--- config.mk ---
export PLATFORM = asap7
export DESIGN_NAME = ps2_rx_fifo
export DESIGN_NICKNAME = d
export VERILOG_FILES = /design/src/rtl/ps2_rx_fifo.sv
export SDC_FILE = /design/constraint.sdc
export NUM_CORES = 1
export LEC_CHECK = 0
export BUFFER_PORTS_ARGS = -buffer_cell BUFx2_ASAP7_75t_R
export CORE_ASPECT_RATIO = 0.75
export CORE_UTILIZATION = 30
export CORNER = WC
export DETAILED_ROUTE_END_ITERATION = 12
export PLACE_DENSITY_LB_ADDON = 0.15
export REMOVE_ABC_BUFFERS = 1
export SKIP_LAST_GASP = 1
export SLEW_MARGIN = 25
export SYNTH_ARGS = -nofsm -noshare
export SYNTH_HDL_FRONTEND = slang
export SYNTH_SLANG_ARGS = --single-unit
--- constraint.sdc ---
# times in ps, capacitances in fF
create_clock -name CLK -period 1350 [get_ports CLK]
set_input_delay 202.5 -clock CLK [delete_from_list [all_inputs] [get_ports CLK]]
set_output_delay 202.5 -clock CLK [all_outputs]
set_load 1 [all_outputs]
--- src/rtl/ps2_rx_fifo.sv ---
// PS/2 keyboard receiver with full frame checking and a scan-code FIFO.
// Frames are checked for start, odd parity and stop bits, and are aborted
// if the keyboard goes quiet mid-frame. Good bytes are queued.
// The CPU sees a data register (FIFO head) and a status register.
module ps2_rx_fifo #(
    parameter int FIFO_DEPTH     = 8,
    parameter int SAMPLE_DELAY   = 8,
    parameter int TIMEOUT_CYCLES = 4096
) (
    input  logic       CLK,
    input  logic       RST,
    input  logic       KB_CLK,
    input  logic       KB_DATA,
    input  logic       CS_N,
    input  logic       RD_N,
    input  logic       ADDR,
    output logic [7:0] DOUT,
    output logic       DOE,
    output logic       IRQ
);

    localparam int PTR_W = (FIFO_DEPTH > 1) ? $clog2(FIFO_DEPTH) : 1;
    localparam int CNT_W = PTR_W + 1;
    localparam int DLY_W = $clog2(SAMPLE_DELAY + 1);
    localparam int TO_W  = $clog2(TIMEOUT_CYCLES + 1);

    typedef enum logic [1:0] {
        ST_IDLE   = 2'd0,
        ST_DATA   = 2'd1,
        ST_PARITY = 2'd2,
        ST_STOP   = 2'd3
    } rx_state_t;

    // True when data plus parity bit hold an odd number of ones.
    function automatic logic odd_parity_ok(input logic [7:0] data, input logic par);
        odd_parity_ok = ^{data, par};
    endfunction

    // ------------------------------------------------------------------
    // Synchronisers and edge detectors
    // ------------------------------------------------------------------
    logic kbc_meta_r, kbc_sync_r, kbc_prev_r;
    logic kbd_meta_r, kbd_sync_r;
    logic strb_meta_r, strb_sync_r, strb_prev_r;
    logic addr_meta_r, addr_sync_r;
    logic rd_addr_r;

    logic fall_s;
    logic rd_end_s;

    // Double-flop every asynchronous input; all preset to idle-high.
    always_ff @(posedge CLK) begin
        if (!RST) begin
            kbc_meta_r  <= 1'b1;
            kbc_sync_r  <= 1'b1;
            kbc_prev_r  <= 1'b1;
            kbd_meta_r  <= 1'b1;
            kbd_sync_r  <= 1'b1;
            strb_meta_r <= 1'b1;
            strb_sync_r <= 1'b1;
            strb_prev_r <= 1'b1;
            addr_meta_r <= 1'b1;
            addr_sync_r <= 1'b1;
        end else begin
            kbc_meta_r  <= KB_CLK;
            kbc_sync_r  <= kbc_meta_r;
            kbc_prev_r  <= kbc_sync_r;
            kbd_meta_r  <= KB_DATA;
            kbd_sync_r  <= kbd_meta_r;
            strb_meta_r <= CS_N | RD_N;
            strb_sync_r <= strb_meta_r;
            strb_prev_r <= strb_sync_r;
            addr_meta_r <= ADDR;
            addr_sync_r <= addr_meta_r;
        end
    end

    // Remember which register the access targets while the strobe is active,
    // so the end-of-access action does not depend on ADDR after deassertion.
    always_ff @(posedge CLK) begin
        if (!RST) begin
            rd_addr_r <= 1'b0;
        end else if (!strb_sync_r) begin
            rd_addr_r <= addr_sync_r;
        end else begin
            rd_addr_r <= rd_addr_r;
        end
    end

    assign fall_s   = kbc_prev_r & ~kbc_sync_r;
    assign rd_end_s = strb_sync_r & ~strb_prev_r;

    // ------------------------------------------------------------------
    // Sample point generation
    // ------------------------------------------------------------------
    logic             dly_active_r;
    logic [DLY_W-1:0] dly_cnt_r;
    logic             sample_s;

    assign sample_s = dly_active_r & ~kbc_sync_r
                    & (dly_cnt_r == DLY_W'(SAMPLE_DELAY - 1));

    // Count the settle delay after a KB_CLK fall; a rising KB_CLK cancels it.
    always_ff @(posedge CLK) begin
        if (!RST) begin
            dly_active_r <= 1'b0;
            dly_cnt_r    <= '0;
        end else if (fall_s) begin
            dly_active_r <= 1'b1;
            dly_cnt_r    <= '0;
        end else if (dly_active_r) begin
            if (kbc_sync_r || sample_s) begin
                dly_active_r <= 1'b0;
                dly_cnt_r    <= '0;
            end else begin
                dly_active_r <= 1'b1;
                dly_cnt_r    <= dly_cnt_r + DLY_W'(1);
            end
        end else begin
            dly_active_r <= 1'b0;
            dly_cnt_r    <= '0;
        end
    end

    // ------------------------------------------------------------------
    // Frame FSM and inter-bit timeout
    // ------------------------------------------------------------------
    rx_state_t        state_r, state_nxt_s;
    logic [7:0]       shreg_r, shreg_nxt_s;
    logic [2:0]       bitcnt_r, bitcnt_nxt_s;
    logic             par_r, par_nxt_s;
    logic [TO_W-1:0]  to_cnt_r;
    logic             timeout_s;
    logic             push_s;
    logic             perr_set_s;
    logic             ferr_set_s;

    assign timeout_s = (state_r != ST_IDLE) & ~sample_s
                     & (to_cnt_r == TO_W'(TIMEOUT_CYCLES - 1));

    // Cycles since the last sample while a frame is open.
    always_ff @(posedge CLK) begin
        if (!RST) begin
            to_cnt_r <= '0;
        end else if (state_r == ST_IDLE || sample_s || timeout_s) begin
            to_cnt_r <= '0;
        end else begin
            to_cnt_r <= to_cnt_r + TO_W'(1);
        end
    end

    // FSM state and receive datapath registers.
    always_ff @(posedge CLK) begin
        if (!RST) begin
            state_r  <= ST_IDLE;
            shreg_r  <= 8'h00;
            bitcnt_r <= 3'd0;
            par_r    <= 1'b0;
        end else begin
            state_r  <= state_nxt_s;
            shreg_r  <= shreg_nxt_s;
            bitcnt_r <= bitcnt_nxt_s;
            par_r    <= par_nxt_s;
        end
    end

    // Next-state logic; the FSM only moves on a sample or on a timeout.
    always_comb begin
        state_nxt_s  = state_r;
        shreg_nxt_s  = shreg_r;
        bitcnt_nxt_s = bitcnt_r;
        par_nxt_s    = par_r;
        push_s       = 1'b0;
        perr_set_s   = 1'b0;
        ferr_set_s   = 1'b0;
        if (timeout_s) begin
            state_nxt_s = ST_IDLE;
            ferr_set_s  = 1'b1;
        end else if (sample_s) begin
            case (state_r)
                ST_IDLE: begin
                    if (!kbd_sync_r) begin
                        state_nxt_s  = ST_DATA;
                        bitcnt_nxt_s = 3'd0;
                    end else begin
                        state_nxt_s  = ST_IDLE;
                    end
                end
                ST_DATA: begin
                    shreg_nxt_s = {kbd_sync_r, shreg_r[7:1]};
                    if (bitcnt_r == 3'd7) begin
                        state_nxt_s = ST_PARITY;
                    end else begin
                        bitcnt_nxt_s = bitcnt_r + 3'd1;
                    end
                end
                ST_PARITY: begin
                    par_nxt_s   = kbd_sync_r;
                    state_nxt_s = ST_STOP;
                end
                ST_STOP: begin
                    ferr_set_s  = ~kbd_sync_r;
                    perr_set_s  = ~odd_parity_ok(shreg_r, par_r);
                    push_s      = kbd_sync_r & odd_parity_ok(shreg_r, par_r);
                    state_nxt_s = ST_IDLE;
                end
                default: begin
                    state_nxt_s = ST_IDLE;
                end
            endcase
        end else begin
            state_nxt_s = state_r;
        end
    end

    // ------------------------------------------------------------------
    // Scan-code FIFO
    // ------------------------------------------------------------------
    logic [7:0]       mem_r [FIFO_DEPTH];
    logic [PTR_W-1:0] wr_ptr_r, rd_ptr_r;
    logic [CNT_W-1:0] count_r;
    logic             empty_s, full_s;
    logic             pop_s, push_do_s, ovf_set_s, st_clr_s;

    assign empty_s   = (count_r == CNT_W'(0));
    assign full_s    = (count_r == CNT_W'(FIFO_DEPTH));
    assign pop_s     = rd_end_s & ~rd_addr_r & ~empty_s;
    assign st_clr_s  = rd_end_s & rd_addr_r;
    // A pop in the same cycle frees the slot, so a push into a full FIFO still lands.
    assign push_do_s = push_s & (~full_s | pop_s);
    assign ovf_set_s = push_s & full_s & ~pop_s;

    // Storage array; contents are don't-care while the count says empty.
    always_ff @(posedge CLK) begin
        if (push_do_s) begin
            mem_r[wr_ptr_r] <= shreg_r;
        end
    end

    // Pointers and occupancy count.
    always_ff @(posedge CLK) begin
        if (!RST) begin
            wr_ptr_r <= '0;
            rd_ptr_r <= '0;
            count_r  <= '0;
        end else begin
            if (push_do_s) begin
                wr_ptr_r <= wr_ptr_r + PTR_W'(1);
            end else begin
                wr_ptr_r <= wr_ptr_r;
            end
            if (pop_s) begin
                rd_ptr_r <= rd_ptr_r + PTR_W'(1);
            end else begin
                rd_ptr_r <= rd_ptr_r;
            end
            case ({push_do_s, pop_s})
                2'b10:   count_r <= count_r + CNT_W'(1);
                2'b01:   count_r <= count_r - CNT_W'(1);
                default: count_r <= count_r;
            endcase
        end
    end

    // ------------------------------------------------------------------
    // Sticky error flags and read interface
    // ------------------------------------------------------------------
    logic       ferr_r, perr_r, ovf_r;
    logic [7:0] status_s;

    // Sticky flags; a set in the same cycle as a status-read clear wins.
    always_ff @(posedge CLK) begin
        if (!RST) begin
            ferr_r <= 1'b0;
            perr_r <= 1'b0;
            ovf_r  <= 1'b0;
        end else begin
            ferr_r <= ferr_set_s | (ferr_r & ~st_clr_s);
            perr_r <= perr_set_s | (perr_r & ~st_clr_s);
            ovf_r  <= ovf_set_s  | (ovf_r  & ~st_clr_s);
        end
    end

    assign status_s = {3'b000, ferr_r, perr_r, ovf_r, full_s, ~empty_s};

    // Read data register, refreshed every cycle from the selected source.
    always_ff @(posedge CLK) begin
        if (!RST) begin
            DOUT <= 8'h00;
        end else if (ADDR) begin
            DOUT <= status_s;
        end else if (empty_s) begin
            DOUT <= 8'h00;
        end else begin
            DOUT <= mem_r[rd_ptr_r];
        end
    end

    assign DOE = ~CS_N & ~RD_N;
    assign IRQ = ~empty_s;

endmodule

# ---- Yosys cells after proc, flatten, opt, wreduce, memory -nomap -nowiden
# Memories as Yosys holds them, arrays and structs flattened. A register that Yosys moved wholly into a read port is not among the register bits.
# Cells that the tools add are included.
dict set report totals {
  word_cells 125
  ramBits 64
  input_bits 7
  out_inout_bits 10
  mem_bits_ro 0
  latch_bits 0
  reg_bits 64
  mem_count 1
}
dict set report op_classes {
  bitwise 37
  muxes 25
  n_shift 0
  reduce_logical 17
  div_mod_pow 0
  eq_ne 12
  add_sub_neg 7
  magnitude_cmp 0
  multipliers 0
}
# memory words width rd rd_clocked_by_memory_dff write_ports line_no
set mem_list {}
lappend mem_list {mem_r 8 8 1 1 1 219} ;# logic [7:0] mem_r [FIFO_DEPTH];
# cell n
set ops {}
lappend ops {{$and A1 B1 Y1} 17}
lappend ops {{$mux W1} 15}
lappend ops {{$not A1 Y1} 15}
lappend ops {{$add A13 B1 Y13 const B} 1}
lappend ops {{$eq A13 B12 Y1 const B} 1}
lappend ops {{$mux W3} 4}
lappend ops {{$mux W5} 2}
lappend ops {{$add A3 B1 Y3 const B} 3}
lappend ops {{$reduce_xor A9 Y1} 1}
lappend ops {{$add A4 B1 Y4 const B} 2}
lappend ops {{$pmux W2 S4} 1}
lappend ops {{$pmux W4 S2} 1}
lappend ops {{$eq A2 B2 Y1 const B} 3}
lappend ops {{$ne A2 B2 Y1 const B} 3}
lappend ops {{$pmux W3 S2} 1}
lappend ops {{$reduce_and A3 Y1} 2}
lappend ops {{$reduce_bool A2 Y1} 3}
lappend ops {{$or A1 B1 Y1} 5}
lappend ops {{$reduce_and A5 Y1} 1}
lappend ops {{$eq A2 B1 Y1 const B} 2}
lappend ops {{$eq A4 B3 Y1 const B} 1}
lappend ops {{$eq A4 B4 Y1 const B} 1}
lappend ops {{$logic_not A4 Y1} 1}
lappend ops {{$reduce_or A2 Y1} 2}
lappend ops {{8 further kinds} 10}

# ---- Logic depth before layout (Yosys ltp)
# Gate-level depths: netlist of the first run.
dict set report depth {
  ltp_word 10
  ltp_mapped 12
  ltp_nobuf 11
}

# ---- Least setup slack after synthesis of the first run
# Ideal clock, no wire load.
dict set report synth_path {
  path_type {reg2reg}
  from {register dly_cnt_r[0]}
  to {register count_r[2]}
  stages_incl_launch_ff 12
  arrival_time_ps 589.9
  t_required_ps 1321.3
  n_path_buf 1
  setup_ps 28.7
  synth_period_minus_slack_ps 618.6
  setup_slack_ps 731.4
  path_cell_list {DFFHQNx1 OR3x1 OR4x1 OR4x1 BUFx3 INVx1 AO21x1 INVx1 FAx1 OR4x1 AND4x1 AO21x1}
}
dict set report synth_between {
  elab_chain_len 9
  word_cells_on_any_way 12
  classes_between {eq/ne (3); mux (3); bitwise (5); reduce/logical (1)}
}
# item line_no
set synth_rtl {}
lappend synth_rtl {{start, declared} 97} ;# logic [DLY_W-1:0] dly_cnt_r;
lappend synth_rtl {{start signal, assigned} 117} ;# dly_cnt_r <= dly_cnt_r + DLY_W'(1);
lappend synth_rtl {{$eq A4 B3 Y1 *} 101} ;# & (dly_cnt_r == DLY_W'(SAMPLE_DELAY - 1));
lappend synth_rtl {{$and A1 B1 Y1 *} 101}
lappend synth_rtl {{$not A1 Y1} 138} ;# assign timeout_s = (state_r != ST_IDLE) & ~sample_s
lappend synth_rtl {{$and A1 B1 Y1} 138}
lappend synth_rtl {{$and A1 B1 Y1} 139} ;# & (to_cnt_r == TO_W'(TIMEOUT_CYCLES - 1));
lappend synth_rtl {{$mux W1 *} 176} ;# if (timeout_s) begin
lappend synth_rtl {{$and A1 B1 Y1 *} 230} ;# assign push_do_s = push_s & (~full_s | pop_s);
lappend synth_rtl {{$eq A2 B1 Y1 / $eq A2 B2 Y1 (equally long branches)} 257} ;# case ({push_do_s, pop_s})
lappend synth_rtl {{$pmux W4 S2 / $reduce_bool A2 Y1 (equally long branches)} -}
lappend synth_rtl {{end signal, assigned} 258} ;# 2'b10: count_r <= count_r + CNT_W'(1);
lappend synth_rtl {{end signal, assigned} 259} ;# 2'b01: count_r <= count_r - CNT_W'(1);
lappend synth_rtl {{end signal, assigned} 260} ;# default: count_r <= count_r;
lappend synth_rtl {{end, declared} 221} ;# logic [CNT_W-1:0] count_r;
# Every way passes the cells marked *; elsewhere a longest branch is shown, timed or not.
# A chain may end at the register's enable or synchronous reset.

# ---- Worst setup path after layout of the first run
# Same ends and word-level chain as after synthesis.

==> results of run 1 <==
-- worst max-delay path, cell delays in order (launching register included) --
cell and delay, ps:
DFFHQNx1 98, OR3x1 64, OR4x1 107, OR4x1 118
INVx1 58, AO21x1 60, INVx1 30, FAx1 50
OR4x1 45, AND4x1 48, AO21x1 26
-- layout make-up --
class / instances / area share [%]
flip-flops and latches: 131 / 40.09
clock inverters: 5 / 0.6731
well taps: 106 / 3.243
multi-input cells: 402 / 42.05
inverters: 77 / 3.534
repair buffers: 39 / 3.901
clock buffers: 26 / 6.501
-- state kept, by name, indices dropped and copies added, names as in the netlist, 2 cells and up, named ones only --
register   cells
bitcnt_r       3
shreg_r        8
mem_r         64
rd_ptr_r       3
wr_ptr_r       3
DOUT           8
count_r        4
dly_cnt_r      4
to_cnt_r      13
state_r        2
-- report_power, final --
group          internal [mW]  switching, mW
Sequential            0.0907       0.000198
Combinational       0.000591        0.00104
Clock                 0.0782         0.0380
Total                  0.170         0.0392
-- cell usage in the layout, fill, tap and decap left out, types with 4 or more instances in the layout --
cell / n
AND2x2: 16
AND3x1: 27
AND4x1: 4
AO21x1: 8
AO33x2: 4
BUFx10: 19
BUFx2: 19
BUFx24: 5
BUFx3: 6
BUFx4f: 12
DFFHQNx1: 130
INVx1: 77
NAND2x1: 133
OA211x2: 44
OA21x2: 73
OAI21x1: 5
OR2x2: 8
OR3x1: 34
OR4x1: 10
OR5x1: 5
XNOR2x2: 8
XOR2x2: 6
-- stage by stage --
| stage | cell area (um2) | utilization [%] | std cells |
|---|---|---|---|
| 2_1_floorplan | 81.65 | - | 610 |
| 3_3_place_gp | 86.14 | 30.96 | 735 |
| 3_5_place_dp | 88.12 | 31.68 | 753 |
| 4_1_cts | 94.96 | 34.14 | 784 |
| 5_1_grt | 95.31 | 34.26 | 786 |
| 6_report | 95.31 | 34.26 | 786 |
-- metal layers --
metal / global-route usage, % / wire length [um] / up-vias
M1: - / - / 2189
M2: 14.67 / 813 / 3058
M3: 10.30 / 732 / 149
M4: 1.756 / 69 / 23
M5: 1.488 / 28 / 0
M6: 0 / 0 / 0
M7: 0 / 0 / -
-- cell usage after synthesis, types with 6 or more instances --
library cell | n | area, um2
AO21x1 | 8 | 0.6998
XNOR2x2 | 8 | 1.283
OR4x1 | 10 | 1.021
OR3x1 | 34 | 2.974
AND3x1 | 27 | 2.362
OA211x2 | 44 | 5.132
XOR2x2 | 6 | 0.9623
OR2x2 | 8 | 0.6998
OA21x2 | 73 | 7.450
INVx1 | 77 | 3.368
BUFx2 | 38 | 2.770
AND2x2 | 16 | 1.400
BUFx3 | 11 | 0.9623
NAND2x1 | 133 | 11.63
DFFHQNx1 | 131 | 38.20
-- how the worst max path moves through the flow --
| stage | start | endpoint | slack (ps) |
|---|---|---|---|
| after floorplan | dly_cnt_r[0] | count_r[2] | 680 |
| after global placement | dly_cnt_r[0] | count_r[2] | 645 |
| after detailed placement | dly_cnt_r[0] | count_r[2] | 625 |
| after CTS | dly_cnt_r[0] | count_r[2] | 622 |
| after global routing | dly_cnt_r[0] | count_r[2] | 597 |
| final | dly_cnt_r[0] | count_r[2] | 620 |
-- logic make-up (layout without fill, tap and decap cells) --
family,Yosys count,after routing,share of synthesized area [%]
buf+inv,127,147,8.473
simple gates,242,242,25.33
xor+xnor,15,15,2.830
fa+ha+maj,1,1,0.2387
compound gates,144,144,18.46
flops,131,131,44.66
==> run metrics, run 1 <==
outcome=complete, no violations; Core Rows=53; GRT overflow=0; PnR Total Power=210.1 uW; routed len/inst=2.090 um; CTS tree=done; placed wire-length estimate=1125 um; async set-reset flop share out of synthesis=0%; worst min path class=reg -> reg; Leak Pwr=1352 nW; clock tree buffer depth=2; Mapped Cells=660; Residual DRC=0; Hold Path Depth=1; Initial DRT Pass Iterations=4; ys flop type=DFFHQNx1; multi-input logic area=40.08 um2; Max FO, Critical Path=13; Antenna Nets Post-Route=0; diode count=0; Total GRT Usage=5.746%; die width=21.50 um; core area=278.2 um2; RR Startpoint=dly_cnt_r[0]; FF-to-FF End=count_r[2]; CTS Hold Bufs=0; Reg2Reg Setup Slack=620 ps; syn avg cell area=0.1296 um2; max cap viols=0; number of H-tree levels=4; Fin Setup TNS=0 ps; Clock Sinks=131; DR iter-0 viols=118; Hold Startpoint=kbc_meta_r; crit path capture type=flop; final setup fails=0; Syn. warnings=1; RSZ-0062 raised after global routing=false; Worst-Skew Late Latency=124 ps; CP Launch Type=flop; post-cts sizing count=0; setup slack at placement=624.7 ps; final worst-path cycle share=54.08%; Syn-to-layout area delta=11.44%; critical path type=reg -> reg; post-route minimum period=730.0 ps; Yosys reg bits=131; Hold Vio Cnt, Final=0; via density per instance=6.894; skew final=8.355 ps; Nets=676; PD cells=2205 mW/mm2; die area=357.3 um2; reg2reg path depth=10; Ports=17; fmax=1370 MHz; Max Slew Vio Count=0; Hold Slack=61.55 ps; CP required=1451 ps; via count=5419; Post CTS Setup Buffer Count=0; flip-flop and latch area=38.21 um2; post-synthesis sequential area ratio=44.66%; clk slew on worst S/H paths=23 ps; first-pass GRT wire length=2566 um; CTS root buffer=BUFx4; WP data arrival=831 ps; VDD IR-drop max=0.001017 V; Initial Util=30.74%; Post-Route WL=1643 um; Final WS setup=620.0 ps; largest net degree at the start of global routing=35; port buffer count=16; vias in the first global route=4883; WHS Endpoint=kbc_sync_r; fraction of layout cells with a size suffix above 1=33.82%; Yosys cell types=31; CTS Buf Count=17; Worst-Margin Slew=220.4 ps; die height=16.62 um; worst rel slew slack=31.13%; Fill cells=1296; GP Congestion=0.5296; post-synthesis cell area=85.53 um2
(Power assumes the default switching activity.)
==> run 2: changes to the inputs <==
- clock period: 1350 -> 670 ps (I/O delays scaled with it)
==> run metrics, run 2 (synthesis results as in run 1) <==
RSZ-0062 raised after global routing=false (unchanged); Initial DRT Pass Iterations=3 (was 4); die area=357.3 um2 (unchanged); most common cell after layout, fill and taps aside=NAND2x1 (unchanged); RR Startpoint=dly_cnt_r[0] (unchanged); vias in the first global route=4981 (was 4883); Worst-Margin Slew=219.1 ps (was 220.4 ps); Biggest register=mem_r (unchanged); worst rel slew slack=31.53% (was 31.13%); diode count=0 (unchanged); final worst-path cycle share=91.42% (was 54.08%); outcome=complete, no violations (unchanged); PD cells=4376 mW/mm2 (was 2205 mW/mm2); Residual DRC=0 (unchanged); CTS Buf Count=17 (unchanged); port buffer count=16 (unchanged); Clock Sinks=131 (unchanged); CTS root buffer=BUFx4 (unchanged); via count=5421 (was 5419); Fill cells=1217 (was 1296); Core Rows=53 (unchanged); skew final=8.268 ps (was 8.355 ps); post-cts sizing count=0 (unchanged); placed wire-length estimate=1103 um (was 1125 um); WP data arrival=713 ps (was 831 ps); fmax=1633 MHz (was 1370 MHz); Antenna Nets Post-Route=0 (unchanged); Syn-to-layout area delta=8.848% (was 11.44%); CP Launch Type=flop (unchanged); max FFs per register=64 (unchanged); Hold Startpoint=RD_N (was kbc_meta_r); largest registers=mem_r: 64 flops, to_cnt_r: 13 flops (unchanged); DR iter-0 viols=97 (was 118); fin area=93.09 um2 (was 95.31 um2); Worst-Skew Late Latency=125 ps (was 124 ps); Initial Util=30.74% (unchanged); clock tree buffer depth=2 (unchanged); multi-input logic area=40.08 um2 (unchanged); Max FO, Critical Path=16 (was 13); CTS Hold Bufs=0 (unchanged); critical path startpoint=dly_cnt_r[0] (unchanged); Total GRT Usage=5.826% (was 5.746%); Fin Setup TNS=0 ps (unchanged); largest net degree at the start of global routing=35 (unchanged); GP Congestion=0.5475 (was 0.5296); worst min path class=in -> reg (was reg -> reg); core area=278.2 um2 (unchanged); Ports=17 (unchanged); via density per instance=6.995 (was 6.894); Max Slew Vio Count=0 (unchanged); first-pass GRT wire length=2603 um (was 2566 um); routed len/inst=2.120 um (was 2.090 um); most frequent cells in the layout=NAND2x1, DFFHQNx1, INVx1 (unchanged); final setup fails=0 (unchanged); Post CTS Setup Buffer Count=0 (unchanged); CP required=770 ps (was 1451 ps); VDD IR-drop max=0.001730 V (was 0.001017 V); crit path capture type=flop (unchanged); clk slew on worst S/H paths=23 ps (about the same); Leak Pwr=1295 nW (was 1352 nW); max cap viols=0 (unchanged); Post-Route WL=1643 um (unchanged); critical path type=reg -> reg (unchanged); fraction of layout cells with a size suffix above 1=32.74% (was 33.82%); Final Core Density=33.46% (was 34.26%); GRT overflow=0 (unchanged); post-route minimum period=612.5 ps (was 730.0 ps); die width=21.50 um (unchanged); Nets=665 (was 676); Hold Slack=7.787 ps (was 61.55 ps); CTS tree=done (unchanged); DP Area=86.94 um2 (was 88.12 um2); Hold Vio Cnt, Final=0 (unchanged); die height=16.62 um (unchanged); flip-flop and latch area=38.21 um2 (unchanged); number of H-tree levels=4 (unchanged)
==> run 2: cell types whose count changed in the layout (fill, tap and decap cells not counted), sizes merged <==
cell / before / now
BUF: 65 / 52
CKINVDC: 1 / 0
INV: 81 / 84
==> run 2: worst max-delay path: stages (launching register included) <==
cell      delay (ps)
DFFHQNx1          98
OR3x1             64
OR4x1             68
OR4x1             66
BUFx2             53
OR5x1            152
NAND2x1           42
OA21x2            39
==> run 2: per-layer routing <==
| metal | track usage, % | vias to the layer above | routed length (um) |
|---|---|---|---|
| M5 | 1.770 | 0 | 36 |
| M1 | - | 2168 | - |
| M6 | 0 | 0 | 0 |
| M3 | 9.861 | 177 | 706 |
| M4 | 1.756 | 38 | 90 |
| M7 | 0 | - | 0 |
| M2 | 15.36 | 3038 | 809 |
==> run 2: metrics by stage <==
step	cells	power (mW)	worst slack [ps]
detailed placement	744	0.1939	61.71
finish	775	0.4074	57.48
CTS	775	0.4104	58.69
floorplan	610	0.1916	0.1339
global placement	742	0.1938	72.85
global route	775	0.4167	38.60
==> run 2: report_power, final <==
group / internal [mW] / switching, mW / total [mW]
clock: 0.142 / 0.0773 / 0.220
sequential: 0.183 / 0.000434 / 0.184
combinational: 0.00121 / 0.00214 / 0.00412
==> run 2: worst paths after layout <==
check | to | cells after the start | slack (ps)
worst min register to register | kbc_sync_r | 1 | 65
worst max-delay path | mem_r[3][2] | 7 | 57
worst max register to register | mem_r[3][2] | 7 | 57
worst min-delay path | strb_meta_r | 3 | 8
==> run 2: final cells by class <==
| class | count | area share (%) |
|---|---|---|
| clock inverters | 7 | 0.6421 |
| inverters | 77 | 3.618 |
| repair buffers | 28 | 2.349 |
| flip-flops and latches | 131 | 41.05 |
| well taps | 106 | 3.320 |
| clock buffers | 24 | 5.967 |
| multi-input cells | 402 | 43.05 |
==> run 3: changes to the inputs <==
- CELL_PAD_IN_SITES_DETAIL_PLACEMENT: unset -> 1
- CELL_PAD_IN_SITES_GLOBAL_PLACEMENT: unset -> 2
==> run metrics, run 3 (synthesis results as in run 1) <==
outcome=complete, no violations (unchanged); worst rel slew slack=30.89% (was 31.53%); non-filler cells, final=777 (was 775); DP Area=86.85 um2 (was 86.94 um2); VDD IR-drop max=0.001300 V (was 0.001730 V); Antenna Nets Post-Route=0 (unchanged); M2 wire length=852 um (was 809 um); Reg2Reg Setup Slack=54 ps (was 57 ps); Initial Util=30.74% (unchanged); CTS Buf Count=17 (unchanged); final setup fails=0 (unchanged); Levels on crit path=7 (unchanged); largest registers=mem_r: 64 flops, to_cnt_r: 13 flops (unchanged); vias in the first global route=5234 (was 4981); Residual DRC=0 (unchanged); post-route minimum period=615.7 ps (was 612.5 ps); Worst-Margin Slew=221.2 ps (was 219.1 ps); M3 wire len=800 um (was 706 um); via density per instance=6.965 (was 6.995); die area=357.3 um2 (unchanged); PD cells=4078 mW/mm2 (was 4376 mW/mm2); RSZ-0062 raised after global routing=false (unchanged); largest net degree at the start of global routing=30 (was 35); skew final=8.057 ps (was 8.268 ps); core area=278.2 um2 (unchanged); Total GRT Usage=6.237% (was 5.826%); CTS root buffer=BUFx4 (unchanged); max cap viols=0 (unchanged); GP Congestion=0.5495 (was 0.5475); most frequent cells in the layout=NAND2x1, DFFHQNx1, INVx1 (unchanged); critical path startpoint=dly_cnt_r[0] (unchanged); Worst-Skew Late Latency=123 ps (was 125 ps); diode count=0 (unchanged); Post-Route WL=1759 um (was 1643 um); CTS tree=done (unchanged); first-pass GRT wire length=2763 um (was 2603 um); cell seen most often among critical-path stages=OR4x1 (unchanged); fin area=92.35 um2 (was 93.09 um2); PnR Total Power=376.6 uW (was 407.4 uW); port buffer count=16 (unchanged); WP data arrival=715 ps (was 713 ps); reg2reg path depth=7 (unchanged); M4 routed WL=74 um (was 90 um); most common cell after layout, fill and taps aside=NAND2x1 (unchanged); GRT overflow=0 (unchanged); die height=16.62 um (unchanged); Fill cells=1475 (was 1217); CP Launch Type=flop (unchanged); worst min path class=in -> reg (unchanged); Nets=666 (was 665); crit path capture type=flop (unchanged); Core Rows=53 (unchanged); clk slew on worst S/H paths=23 ps (about the same); die width=21.50 um (unchanged); fmax=1624 MHz (was 1633 MHz); Post CTS Setup Buffer Count=0 (unchanged); final worst-path cycle share=91.90% (was 91.42%); Clock Sinks=131 (unchanged); clock tree buffer depth=2 (unchanged); DR iter-0 viols=109 (was 97); routed len/inst=2.264 um (was 2.120 um); max FFs per register=64 (unchanged); via count=5412 (was 5421); Hold Slack=9.235 ps (was 7.787 ps); critical-path cell list=OR3x1, OR4x1, OR4x1, BUFx2, OR5x1, NAND2x1, OA21x2 (unchanged); placed cell count=743 (was 744); post-cts sizing count=0 (unchanged); Initial DRT Pass Iterations=4 (was 3); critical path type=reg -> reg (unchanged); Fin Setup TNS=0 ps (unchanged); CP required=769 ps (was 770 ps); fraction of layout cells with a size suffix above 1=32.94% (was 32.74%); Max Slew Vio Count=0 (unchanged); CP top delay family=simple AND/OR/NAND/NOR gates (unchanged); crit-path max cell delay=152 ps (about the same); number of H-tree levels=4 (unchanged); Biggest register=mem_r (unchanged); Ports=17 (unchanged); placed wire-length estimate=1210 um (was 1103 um); Setup crit end=mem_r[5][2] (was mem_r[3][2]); Critical-path top delay cell=OR5x1 (unchanged); RR Startpoint=dly_cnt_r[0] (unchanged); WP buf/inv=1 (unchanged); Max FO, Critical Path=16 (unchanged); Leak Pwr=1278 nW (was 1295 nW); Hold Vio Cnt, Final=0 (unchanged); Syn-to-layout area delta=7.979% (was 8.848%); CTS Hold Bufs=0 (unchanged); FF-to-FF End=mem_r[5][2] (was mem_r[3][2])
==> run 3: how the worst min path moves through the flow <==
stage / startpoint / end / slack, ps / depth (start not counted)
finish: RD_N / strb_meta_r / 9 / 3
global route: RD_N / strb_meta_r / 3 / 3
CTS: RD_N / strb_meta_r / 6 / 3
detailed placement: strb_meta_r / strb_sync_r / 68 / 1
global placement: strb_meta_r / strb_sync_r / 68 / 1
floorplan: addr_meta_r / addr_sync_r / 67 / 1
==> run 3: area by class of cell <==
class	count	area, um2	share of cell area (%)
clock buffers	26	4.739	5.131
flip-flops and latches	131	38.21	41.38
inverters	77	3.368	3.647
multi-input cells	402	40.08	43.40
repair buffers	29	2.391	2.589
clock inverters	6	0.4666	0.5052
well taps	106	3.091	3.347
==> run 3: per-layer routing <==
layer / global-route usage, % / share of wire (%) / vias up
M1: - / - / 2171
M2: 15.67 / 48 / 3078
M3: 11.54 / 45 / 135
M4: 1.777 / 4.2 / 28
M5: 1.533 / 1.8 / 0
M6: 0 / 0 / 0
M7: 0 / 0 / -
==> run 3: worst reg2reg max path, delay by kind of cell, from the launching register on <==
kind / cells / stage delay [ps]
buf+inv: 1 / 55
compound gates: 1 / 39
flops: 1 / 98
simple gates: 5 / 401
==> run 3: metrics by stage <==
step	utilization, %	worst slack, ps
after global placement	31.22	61.42
final	33.20	54.27
after detailed placement	31.22	49.85
after global routing	33.20	35.33
after floorplan	-	0.1339
after CTS	33.09	46.66
==> run 3: power breakdown <==
part           switching, mW  internal, mW  leakage, nW
Sequential          0.000423         0.183          390
Clock                 0.0732         0.115          103
Combinational        0.00217       0.00126          785
Total                 0.0757         0.300         1280
